<file path="config.mk">
export PLATFORM = ihp-sg13g2
export DESIGN_NAME = seq_detect_scheduler
export DESIGN_NICKNAME = d
export VERILOG_FILES = /design/src/rtl/seq_detect_scheduler.sv
export SDC_FILE = /design/constraint.sdc
export NUM_CORES = 1
export LEC_CHECK = 0
export ABC_CLOCK_PERIOD_IN_PS = 2700
export BUFFER_PORTS_ARGS = -buffer_cell sg13g2_buf_2
export CAP_MARGIN = 40
export CORE_MARGIN = 24
export CORE_UTILIZATION = 58
export CTS_BUF_LIST = sg13g2_buf_4
export CTS_CLUSTER_DIAMETER = 80
export DETAILED_ROUTE_END_ITERATION = 7
export GPL_TIMING_DRIVEN = 0
export PLACE_DENSITY = 0.89
export SKIP_CTS_REPAIR_TIMING = 1
export SLEW_MARGIN = 10
export SYNTH_ARGS = -nofsm -noshare
export SYNTH_HDL_FRONTEND = slang
export SYNTH_SLANG_ARGS = --single-unit
</file>
<file path="constraint.sdc">
create_clock -name clk -period 2.7 [get_ports clk]
set_clock_uncertainty 0.2 [all_clocks]
set_input_delay 0.405 -clock clk [delete_from_list [all_inputs] [get_ports clk]]
set_output_delay 0.405 -clock clk [all_outputs]
set_load 0.05 [all_outputs]
</file>
<file path="src/rtl/seq_detect_scheduler.sv">
// Round-robin shares one overlapping 1011 detector among NUM_CH frame requesters.
// Latency: accept at cycle 0, rsp_valid at cycle FRAME_W+1; min FRAME_W+2 cycles/frame.
// Backpressure: req_ready only in IDLE; RESP holds result stable until rsp_ready.
module seq_detect_scheduler #(
    parameter int NUM_CH  = 4,
    parameter int FRAME_W = 16,
    parameter int CH_W    = 2,
    parameter int CNT_W   = 5
) (
    input  logic                      clk,
    input  logic                      reset,
    input  logic [NUM_CH-1:0]         req_valid,
    input  logic [NUM_CH*FRAME_W-1:0] req_data,
    output logic [NUM_CH-1:0]         req_ready,
    output logic                      rsp_valid,
    input  logic                      rsp_ready,
    output logic [CH_W-1:0]           rsp_ch,
    output logic [CNT_W-1:0]          rsp_count,
    output logic                      rsp_hit,
    output logic                      busy
);

    localparam int BIT_W = (FRAME_W > 1) ? $clog2(FRAME_W) : 1;

    typedef enum logic [1:0] {IDLE, SHIFT, RESP} state_t;
    typedef enum logic [1:0] {D_S0, D_S1, D_S10, D_S101} det_t;

    state_t             state, state_nxt;
    det_t               det, det_nxt;
    logic               match;
    logic [FRAME_W-1:0] shift_reg;
    logic [BIT_W-1:0]   bit_cnt;
    logic [CNT_W-1:0]   count;
    logic [CH_W-1:0]    ch;
    logic [CH_W-1:0]    last_grant;
    logic [CH_W-1:0]    grant_idx;
    logic [CH_W-1:0]    scan;
    logic               grant_found;
    logic [FRAME_W-1:0] grant_data;
    logic               cur_bit;

    // Search starts one past the last served channel, wrapping modulo NUM_CH.
    always_comb begin
        grant_idx   = '0;
        grant_found = 1'b0;
        scan        = '0;
        for (int i = 1; i <= NUM_CH; i++) begin
            scan = CH_W'((int'(last_grant) + i) % NUM_CH);
            if (!grant_found && req_valid[scan]) begin
                grant_found = 1'b1;
                grant_idx   = scan;
            end
        end
    end

    always_comb begin
        grant_data = '0;
        for (int i = 0; i < NUM_CH; i++) begin
            if (grant_idx == CH_W'(i)) begin
                grant_data = req_data[i*FRAME_W +: FRAME_W];
            end
        end
    end

    assign cur_bit = shift_reg[FRAME_W-1];

    always_comb begin
        state_nxt = state;
        det_nxt   = det;
        match     = 1'b0;
        case (state)
            IDLE:    if (grant_found) state_nxt = SHIFT;
            SHIFT:   if (bit_cnt == '0) state_nxt = RESP;
            RESP:    if (rsp_ready) state_nxt = IDLE;
            default: state_nxt = IDLE;
        endcase
        case (det)
            D_S0:   det_nxt = cur_bit ? D_S1 : D_S0;
            D_S1:   det_nxt = cur_bit ? D_S1 : D_S10;
            D_S10:  det_nxt = cur_bit ? D_S101 : D_S0;
            D_S101: begin
                if (cur_bit) begin
                    match   = 1'b1;
                    det_nxt = D_S1;
                end else begin
                    det_nxt = D_S10;
                end
            end
            default: det_nxt = D_S0;
        endcase
    end

    always_ff @(posedge clk) begin
        if (!reset) begin
            state      <= IDLE;
            det        <= D_S0;
            shift_reg  <= '0;
            bit_cnt    <= '0;
            count      <= '0;
            ch         <= '0;
            last_grant <= CH_W'(NUM_CH - 1);
        end else begin
            state <= state_nxt;
            case (state)
                IDLE: begin
                    if (grant_found) begin
                        shift_reg <= grant_data;
                        ch        <= grant_idx;
                        count     <= '0;
                        det       <= D_S0;
                        bit_cnt   <= BIT_W'(FRAME_W - 1);
                    end
                end
                SHIFT: begin
                    shift_reg <= shift_reg << 1;
                    det       <= det_nxt;
                    if (match && count != '1) count <= count + CNT_W'(1);
                    if (bit_cnt != '0) bit_cnt <= bit_cnt - BIT_W'(1);
                end
                RESP: begin
                    if (rsp_ready) last_grant <= ch;
                end
                default: ;
            endcase
        end
    end

    // Gated by reset so every output reads zero while reset is held.
    always_comb begin
        req_ready = '0;
        if (reset && state == IDLE && grant_found) begin
            req_ready = NUM_CH'(1) << grant_idx;
        end
    end

    assign rsp_valid = (state == RESP);
    assign rsp_ch    = ch;
    assign rsp_count = count;
    assign rsp_hit   = (count != '0);
    assign busy      = (state != IDLE);

endmodule

</file>
==> results of run 1 <==
[area by class of cell]
class,instances,area [sq um],area share
plain buffers,18,252,0.0450
clock buffers,9,131,0.0233
clock inverters,7,38.1,0.00680
inverters,8,47.2,0.00842
multi-input cells,228,2380,0.425
flip-flops and latches,33,1620,0.289
tie cells,33,240,0.0427
repair buffers,103,900,0.161
[Yosys cell counts, types with 4 or more instances]
| master | number |
|---|---|
| nand3_1 | 14 |
| mux2_2 | 10 |
| nand2_1 | 32 |
| nor2_1 | 28 |
| o21ai_1 | 20 |
| inv_1 | 6 |
| nor4_1 | 10 |
| nor4_2 | 4 |
| a221oi_1 | 18 |
| or2_1 | 4 |
| nand3b_1 | 4 |
| buf_1 | 7 |
| a22oi_1 | 12 |
| nor2b_1 | 11 |
| nand2b_1 | 9 |
| dfrbpq_1 | 33 |
| a21o_1 | 5 |
| a21oi_1 | 16 |
| nor3_1 | 12 |
| and2_1 | 6 |
[power groups by stage]
| stage | Combinational, uW | Sequential [uW] | Clock (uW) |
|---|---|---|---|
| after floorplan | 210 | 761 | 0 |
| after global placement | 300 | 762 | 0 |
| after detailed placement | 321 | 764 | 0 |
| after CTS | 323 | 757 | 261 |
| after global routing | 355 | 761 | 286 |
| final | 326 | 757 | 258 |
[per-layer routing]
metal   up-vias  GRT usage  routed length (um)
Metal5        -          0                   0
Metal4        0          0                 711
Metal3      128      0.142                5180
Metal2     1169      0.230                6010
Metal1     1345          -                   -
[cell usage in the layout, fill, tap and decap left out, drive strengths merged, types with 5 or more instances in the layout]
master,instances
nor4,14
a21oi,17
nand3,14
a22oi,12
a221oi,18
a21o,5
o21ai,20
nor2b,13
or2,5
nand2,32
dfrbpq,33
nand2b,9
buf,129
tiehi,33
nor3,12
nor2,28
mux2,13
and2,6
inv,15
[per-stage QoR]
step	setup WS, ns	total power [uW]	instances	instance area, sq um
after floorplan	0.782	970	320	4530
after CTS	0.386	1340	439	5600
after detailed placement	0.203	1090	423	5430
final	0.377	1340	439	5600
after global placement	0.652	1060	404	5300
after global routing	0.189	1400	439	5600
[logic make-up after synthesis]
| logic type | synth area share |
|---|---|
| buffers and inverters | 0.0696 |
| other | 0.00169 |
| AND/OR/NAND/NOR | 0.300 |
| AO/OA/AOI/OAI | 0.185 |
| flip-flops | 0.376 |
| multiplexers | 0.0679 |
[how the worst min path moves through the flow]
stage | from | to | cells past startpoint
6_report | shift_reg[0] | shift_reg[0] | 2
5_1_grt | shift_reg[0] | shift_reg[0] | 2
4_1_cts | shift_reg[0] | shift_reg[0] | 2
3_5_place_dp | shift_reg[0] | shift_reg[0] | 2
3_3_place_gp | shift_reg[0] | shift_reg[0] | 2
2_1_floorplan | shift_reg[0] | shift_reg[0] | 2
[worst register-to-register path: cells and delay by family, from the launching register on]
family,cells,stage delay [ns]
AOI/OAI and AO/OA,3,0.47
buffers and inverters,4,0.80
muxes,1,0.23
DFF,1,0.25
and+or+nand+nor,2,0.15
==> impl_metrics.yaml, run 1 <==
outcome:
  status: "completed"
power:
  swShare: 0.249
  vdd_drop_max_mv: 4.25
  p_clk_frac: 0.193
  leakagePower_uw: 0.135
  pwr-share-comb: 0.243
  switchingPower_uw: 334
  seqPwrFrac: 0.564
  p_per_area_nw_per_um2: 240
  p_int_uw: 1010
cts:
  cts_tree: "done"
  cts_root_buf: "buf_4"
  numCtsBuffers: 9
  cts_buffer_depth: 2
  clk_pin_slew_ns: 0.04
  cts_num_sinks: 33
  clk_latency_ns: 0.22
  htree_levels: 3
timing:
  whs_ns: 0.107
  drv_fanout: 0
  final.setup.tns_ns: 0
  worst_slew_pin_slew_ns: 0.430
  fmax_mhz: 430
  rsz0062_at_grt: "no"
  hold_viol: 0
  final.min_clock_period_ns: 2.32
  finalSetupViolations: 0
  period_share: 0.860
  drv_slew: 0
  slew_headroom: 0.829
yosys:
  synth_seq_cells: 33
  syn_area_sq_um: 4300
  synth_top_area_frac: 0.376
  synth_warnings: 1
  synth_area_leader_cell: "dfrbpq_1"
  ys.flop_type: "dfrbpq_1"
  netlist_instances: 288
  avgSynthCellArea_sq_um: 14.9
  yosys-top-cells-area: "dfrbpq_1 38%, a221oi_1 6.1%, nand2_1 5.4%, nor2_1 4.7%, mux2_2 4.6%"
  seq_area_frac_synth: 0.376
  synth_cell_types: 35
cells_and_area:
  drive_above_1_share: 0.280
  nNetsFinal: 505
  fillCellCount: 308
  area_growth_pct: 30.2
  fin_util: 0.784
  diodes: 0
  largest_reg_flops: 16
setup_path:
  cp-startpoint: "last_grant[1]"
  slowest_delay_ns: 0.32
  cp-end-kind: "primary output"
  crit_chain: "buf_4 > buf_1 > a221oi_1 > buf_4 > buf_1 > nor2b_1 > buf_2"
  r2r-end: "shift_reg[14]"
  path_buf_inv: 5
  ff2ff_setup_slack_ns: 0.48
  slowest_stage: "a221oi_1"
  path_depth: 7
  required_ns: 2.10
  rr_startpoint: "last_grant[1]"
  rr_worst_depth: 10
  crit_fanout: 8
  setup.worst_path.start_class: "register"
  worstPathArrival_ns: 1.72
  endpoint: "req_ready[2]"
  critPathTopFamily: "buffers and inverters"
  path_class: "reg2out"
route:
  wl_per_cell_um: 27.1
  wirelength_mm: 11.9
  first_pass_iters: 4
  drc: 0
  drt_iter0_markers: 220
  viasPerCell: 6.02
  antenna_left: 0
  num_vias: 2642
grt:
  grt.overflow.total: 0
  grt_pass1_wl_mm: 18.0
  grt_pass1_vias: 2642
  antenna_found_initial: 0
  grt_max_degree: 9
  grt_use_total: 0.0905
place:
  gp_congestion: 0.584
  io_buffers: 84
  dp_hpwl_mm: 9.78
die:
  coreArea_sq_um: 7150
  die_w_um: 134
  taps: 0
  die_height_um: 134
  initial_utilization: 0.602
  row_count: 22
  ios: 85
  dieArea_sq_um: 18000
run:
  drv_cap: 0
hold_path:
  hp-class: "reg2reg"
No activity file was read; power rests on OpenSTA's default activity.
==> run 2, diff against run 1 <==
--- a/config.mk
+++ b/config.mk
@@ -14,7 +14,7 @@
 export CTS_CLUSTER_DIAMETER = 80
 export DETAILED_ROUTE_END_ITERATION = 7
 export GPL_TIMING_DRIVEN = 0
-export PLACE_DENSITY = 0.89
+export PLACE_DENSITY = 0.95
 export SKIP_CTS_REPAIR_TIMING = 1
 export SLEW_MARGIN = 10
 export SYNTH_ARGS = -nofsm -noshare
==> run 2 against run 1 <==
Via count grew 3.9%; worst hold slack is essentially flat; critical path type unchanged; register-to-register slack gained 0.08 ns; maximum frequency grew 2.3%; power grew 0.20%; global-route usage grew 0.15 points; cell count is the same; wire length grew 2.4%; design area is the same.
==> impl_metrics.yaml, run 2 (same netlist as run 1, synthesis figures left out) <==
outcome:
  status: "completed"
timing:
  hold_viol: 0
  drv_fanout: 0
  worst_slew_pin_slew_ns: 0.432
  drv_slew: 0
  final.min_clock_period_ns: 2.27
  period_share: 0.841
  finalSetupViolations: 0
  fmax_mhz: 440
  final.setup.tns_ns: 0
  rsz0062_at_grt: "no"
  whs_ns: 0.107
  slew_headroom: 0.828
grt:
  grt_max_degree: 9
  grt_use_total: 0.0920
  grt_pass1_wl_mm: 18.4
  grt_pass1_vias: 2660
  grt.overflow.total: 0
  antenna_found_initial: 0
power:
  p_per_area_nw_per_um2: 240
  p_int_uw: 1010
  switchingPower_uw: 337
  vdd_drop_max_mv: 2.44
  total_power_uw: 1340
  p_clk_frac: 0.190
  leakagePower_uw: 0.134
  swShare: 0.251
  pwr-share-comb: 0.245
  seqPwrFrac: 0.564
cts:
  cts_tree: "done"
  cts_root_buf: "buf_4"
  htree_levels: 3
  clk_latency_ns: 0.22
  numCtsBuffers: 9
  clk_pin_slew_ns: 0.04
  cts_num_sinks: 33
  cts_buffer_depth: 2
cells_and_area:
  nNetsFinal: 505
  fillCellCount: 308
  final_common_cell: "buf_2"
  diodes: 0
  largest_reg_flops: 16
  final_cell_mix: "87 x buf_2, 33 x dfrbpq_1, 33 x tiehi"
  drive_above_1_share: 0.280
  fin_cells: 439
  area_growth_pct: 30.2
die:
  coreArea_sq_um: 7150
  row_count: 22
  dieArea_sq_um: 18000
  taps: 0
  ios: 85
  die_w_um: 134
  die_height_um: 134
  initial_utilization: 0.602
place:
  dp_hpwl_mm: 9.95
  io_buffers: 84
  dp.cells: 423
  gp_congestion: 0.576
route:
  wl_metal4_um: 981
  antenna_left: 0
  wl_metal3_mm: 4.83
  wl_per_cell_um: 27.7
  drc: 0
  num_vias: 2744
  first_pass_iters: 5
  drt-metal2-wl_mm: 6.36
  drt_iter0_markers: 256
  wirelength_mm: 12.2
  viasPerCell: 6.25
setup_path:
  crit_fanout: 8
  setup.worst_path.start_class: "register"
  slowest_stage: "a221oi_1"
  slowest_delay_ns: 0.29
  cp-startpoint: "last_grant[1]"
  rr_startpoint: "last_grant[1]"
  crit_chain: "buf_4 > buf_1 > a221oi_1 > buf_4 > buf_1 > nor2b_1 > buf_2"
  path_class: "reg2out"
  worstPathArrival_ns: 1.67
  required_ns: 2.10
  cp-end-kind: "primary output"
run:
  drv_cap: 0
hold_path:
  hp-class: "reg2reg"
  holdCritStartpoint: "shift_reg[0]"
## run 2: cell counts in the layout (fill, tap and decap cells not counted)
Identical to the previous run, type by type.
## run 2: power by group through the flow
stage	registers, uW	logic (uW)	clock network, uW
6_report	759	330	256
5_1_grt	764	361	275
4_1_cts	758	325	256
3_5_place_dp	765	321	0
3_3_place_gp	762	297	0
2_1_floorplan	761	210	0
## run 2: path summary, 6_finish.rpt
check	end	slack, ns	depth (start not counted)
max reg2reg	shift_reg[14]	0.56	10
min	shift_reg[0]	0.11	2
max	req_ready[2]	0.43	7
min reg2reg	shift_reg[0]	0.11	2
## run 2: through the flow
step,utilization,setup WS (ns),instance area (sq um)
3_3_place_gp,0.741,0.674,5300
3_5_place_dp,0.761,0.242,5430
4_1_cts,0.784,0.423,5600
5_1_grt,0.784,0.311,5600
6_report,0.784,0.429,5600
2_1_floorplan,-,0.782,4530
## run 2: layout make-up
class / instances / area (sq um) / share of cell area
multi-input cells: 228 / 2380 / 0.425
flip-flops and latches: 33 / 1620 / 0.289
repair buffers: 103 / 900 / 0.161
plain buffers: 18 / 252 / 0.0450
tie cells: 33 / 240 / 0.0427
clock buffers: 9 / 131 / 0.0233
inverters: 8 / 47.2 / 0.00842
clock inverters: 7 / 38.1 / 0.00680
## run 2: routing by layer
layer   up-vias  share of wire  track usage
Metal3      173           0.40        0.129
Metal2     1220           0.52        0.253
Metal4        2          0.081      0.00130
Metal1     1349              -            -
Metal5        -        0.00090            0
## run 2: critical path, delay by kind of cell, from the launching register on
kind / cells / cell delay [ns]
buffers and inverters: 5 / 0.78
DFF: 1 / 0.22
AOI/OAI and AO/OA: 1 / 0.29
and+or+nand+nor: 1 / 0.16
==> run 3, diff against run 2 <==
--- a/config.mk
+++ b/config.mk
@@ -5,16 +5,18 @@
 export SDC_FILE = /design/constraint.sdc
 export NUM_CORES = 1
 export LEC_CHECK = 0
-export ABC_CLOCK_PERIOD_IN_PS = 2700
+export ABC_AREA = 1
+export ABC_CLOCK_PERIOD_IN_PS = 2150
 export BUFFER_PORTS_ARGS = -buffer_cell sg13g2_buf_2
 export CAP_MARGIN = 40
+export CORE_ASPECT_RATIO = 0.5
 export CORE_MARGIN = 24
-export CORE_UTILIZATION = 58
+export CORE_UTILIZATION = 55
 export CTS_BUF_LIST = sg13g2_buf_4
 export CTS_CLUSTER_DIAMETER = 80
 export DETAILED_ROUTE_END_ITERATION = 7
 export GPL_TIMING_DRIVEN = 0
-export PLACE_DENSITY = 0.95
+export PLACE_DENSITY = 0.9
 export SKIP_CTS_REPAIR_TIMING = 1
 export SLEW_MARGIN = 10
 export SYNTH_ARGS = -nofsm -noshare
==> constraint.sdc (replaced) <==
create_clock -name clk -period 2.15 [get_ports clk]
set_clock_uncertainty 0.2 [all_clocks]
set_input_delay 0.3225 -clock clk [delete_from_list [all_inputs] [get_ports clk]]
set_output_delay 0.3225 -clock clk [all_outputs]
set_load 0.05 [all_outputs]
==> run 3 against run 2 <==
The run now ends with setup timing unresolved; worst hold slack lost 0.018 ns; global-route usage shrank 1.2 points; largest power group is now combinational logic; first-iteration DRC count grew 68%; critical path type unchanged.
==> impl_metrics.yaml, run 3 <==
outcome:
  status: "complete, but fails checks"
  violations: "setup timing"
timing:
  finalSetupViolations: 9
  final.min_clock_period_ns: 2.30
  drv_fanout: 0
  period_share: 1.07
  worst_slack_ns: -0.152
  whs_ns: 0.0890
  hold_viol: 0
  fmax_mhz: 434
  rsz0062_at_grt: "yes"
  worst_slew_pin_slew_ns: 0.250
  drv_slew: 0
  slew_headroom: 0.900
setup_path:
  path_class: "reg2out"
  crit_fanout: 7
  required_ns: 1.63
  setup.worst_path.start_class: "register"
  worstPathArrival_ns: 1.78
  cp-end-kind: "primary output"
yosys:
  synth-xor-area-share: 0.00616
  synth_cell_types: 26
  yosys-top-cells-count: "105 x nand2_1, 42 x a21oi_1, 33 x dfrbpq_1, 33 x nand3_1, 28 x nor2b_1"
  synth_compound_area_frac: 0.156
  netlist_instances: 387
  synth_area_leader_cell: "dfrbpq_1"
  syn_area_sq_um: 4710
  synth_most_common_cell: "nand2_1"
  avgSynthCellArea_sq_um: 12.2
  synth-simple-area-share: 0.410
  synth_seq_cells: 33
  synth_top_area_frac: 0.343
  yosys-top-cells-area: "dfrbpq_1 34%, nand2_1 16%, a21oi_1 8.1%, nand3_1 6.4%, nor2b_1 5.4%"
  ys.flop_type: "dfrbpq_1"
  seq_area_frac_synth: 0.343
  muxShareOfSynthArea: 0
  synth_comb_area_leader: "simple AND/OR/NAND/NOR gates"
  synth_warnings: 1
place:
  dp_hpwl_mm: 9.86
  dp.cells: 522
  io_buffers: 83
  gp_congestion: 0.557
  pre_cts_ws_ns: -0.391
grt:
  antenna_found_initial: 0
  grt_use_total: 0.0800
  grt.overflow.total: 0
  grt_pass1_vias: 2927
  grt_max_degree: 9
  grt_pass1_wl_mm: 18.4
power:
  leakagePower_uw: 0.131
  p_per_area_nw_per_um2: 551
  total_power_uw: 3720
  vdd_drop_max_mv: 7.85
route:
  antenna_left: 0
  drc: 0
  wl_per_cell_um: 26.2
  viasPerCell: 5.93
  wirelength_mm: 15.6
  drt_iter0_markers: 430
  num_vias: 3532
  first_pass_iters: 5
cts:
  cts_root_buf: "buf_4"
  numCtsBuffers: 9
  clk_pin_slew_ns: 0.04
  cts_tree: "done"
  cts_buffer_depth: 2
  cts_num_sinks: 33
  clk_latency_ns: 0.22
  htree_levels: 3
cells_and_area:
  final_cell_mix: "97 x nand2_1, 85 x buf_2, 79 x buf_1"
  multi_input_area_sq_um: 2760
  fin_cells: 596
  nNetsFinal: 662
  final_common_cell: "nand2_1"
  regArea_sq_um: 1620
  fillCellCount: 276
  area_growth_pct: 43.4
  drive_above_1_share: 0.270
  largest_reg_flops: 16
  diodes: 0
die:
  initial_utilization: 0.597
  die_height_um: 113
  die_w_um: 179
  taps: 0
  row_count: 16
  dieArea_sq_um: 20300
  ios: 85
  coreArea_sq_um: 7900
hold_path:
  hp-class: "in2reg"
run:
  drv_cap: 0
-- run 3: final cells by class --
class / count / share of cell area
Inverter: 28 / 0.0239
Clock buffer: 9 / 0.0193
Clock inverter: 7 / 0.00564
Timing Repair Buffer: 163 / 0.238
Buffer: 17 / 0.0301
Sequential cell: 33 / 0.240
Multi-Input combinational cell: 306 / 0.408
Tie cell: 33 / 0.0354
-- run 3: metal layers --
layer	routed length, um	vias to the layer above	track usage
Metal5	48	-	0
Metal4	2060	10	0.00205
Metal3	6030	297	0.128
Metal2	7480	1570	0.199
Metal1	-	1655	-
-- run 3: where the power goes --
part           switching (uW)  internal (uW)
sequential               98.1           1130
clock                     161            163
combinational            1240            921
total                    1500           2220
-- run 3: kinds of logic (layout without fill, tap and decap cells) --
| group | after synthesis | count (layout) |
|---|---|---|
| simple gates | 231 | 231 |
| compound gates | 73 | 73 |
| buf+inv | 47 | 224 |
| flops | 33 | 33 |
| xor+xnor | 2 | 2 |
| other cells | 1 | 33 |
-- run 3: worst paths after layout --
check,cells after the start,startpoint,endpoint,slack (ns)
max,14,last_grant[0],req_ready[2],-0.15
min,3,reset,rsp_count[0],0.09
max reg2reg,18,last_grant[0],shift_reg[12],-0.02
min reg2reg,2,shift_reg[7],shift_reg[7],0.11
-- run 3: stage by stage --
step | util | area, sq um | setup TNS, ns
after floorplan | - | 4940 | 0
after global placement | 0.722 | 5700 | 0
after detailed placement | 0.740 | 5840 | -2.37
after CTS | 0.761 | 6010 | -3.71
after global routing | 0.856 | 6760 | -2.51
final | 0.856 | 6760 | -0.456
-- run 3: critical path, cell delays in order, from the launching register on --
cell,delay (ns)
dfrbpq_2,0.23
inv_4,0.04
buf_8,0.07
buf_16,0.07
nand2_2,0.03
nand2_2,0.07
nor2_2,0.10
nand4_1,0.19
nand2_1,0.12
nor2b_2,0.08
buf_16,0.09
nor2_2,0.13
buf_8,0.12
nor2b_2,0.12
buf_8,0.10
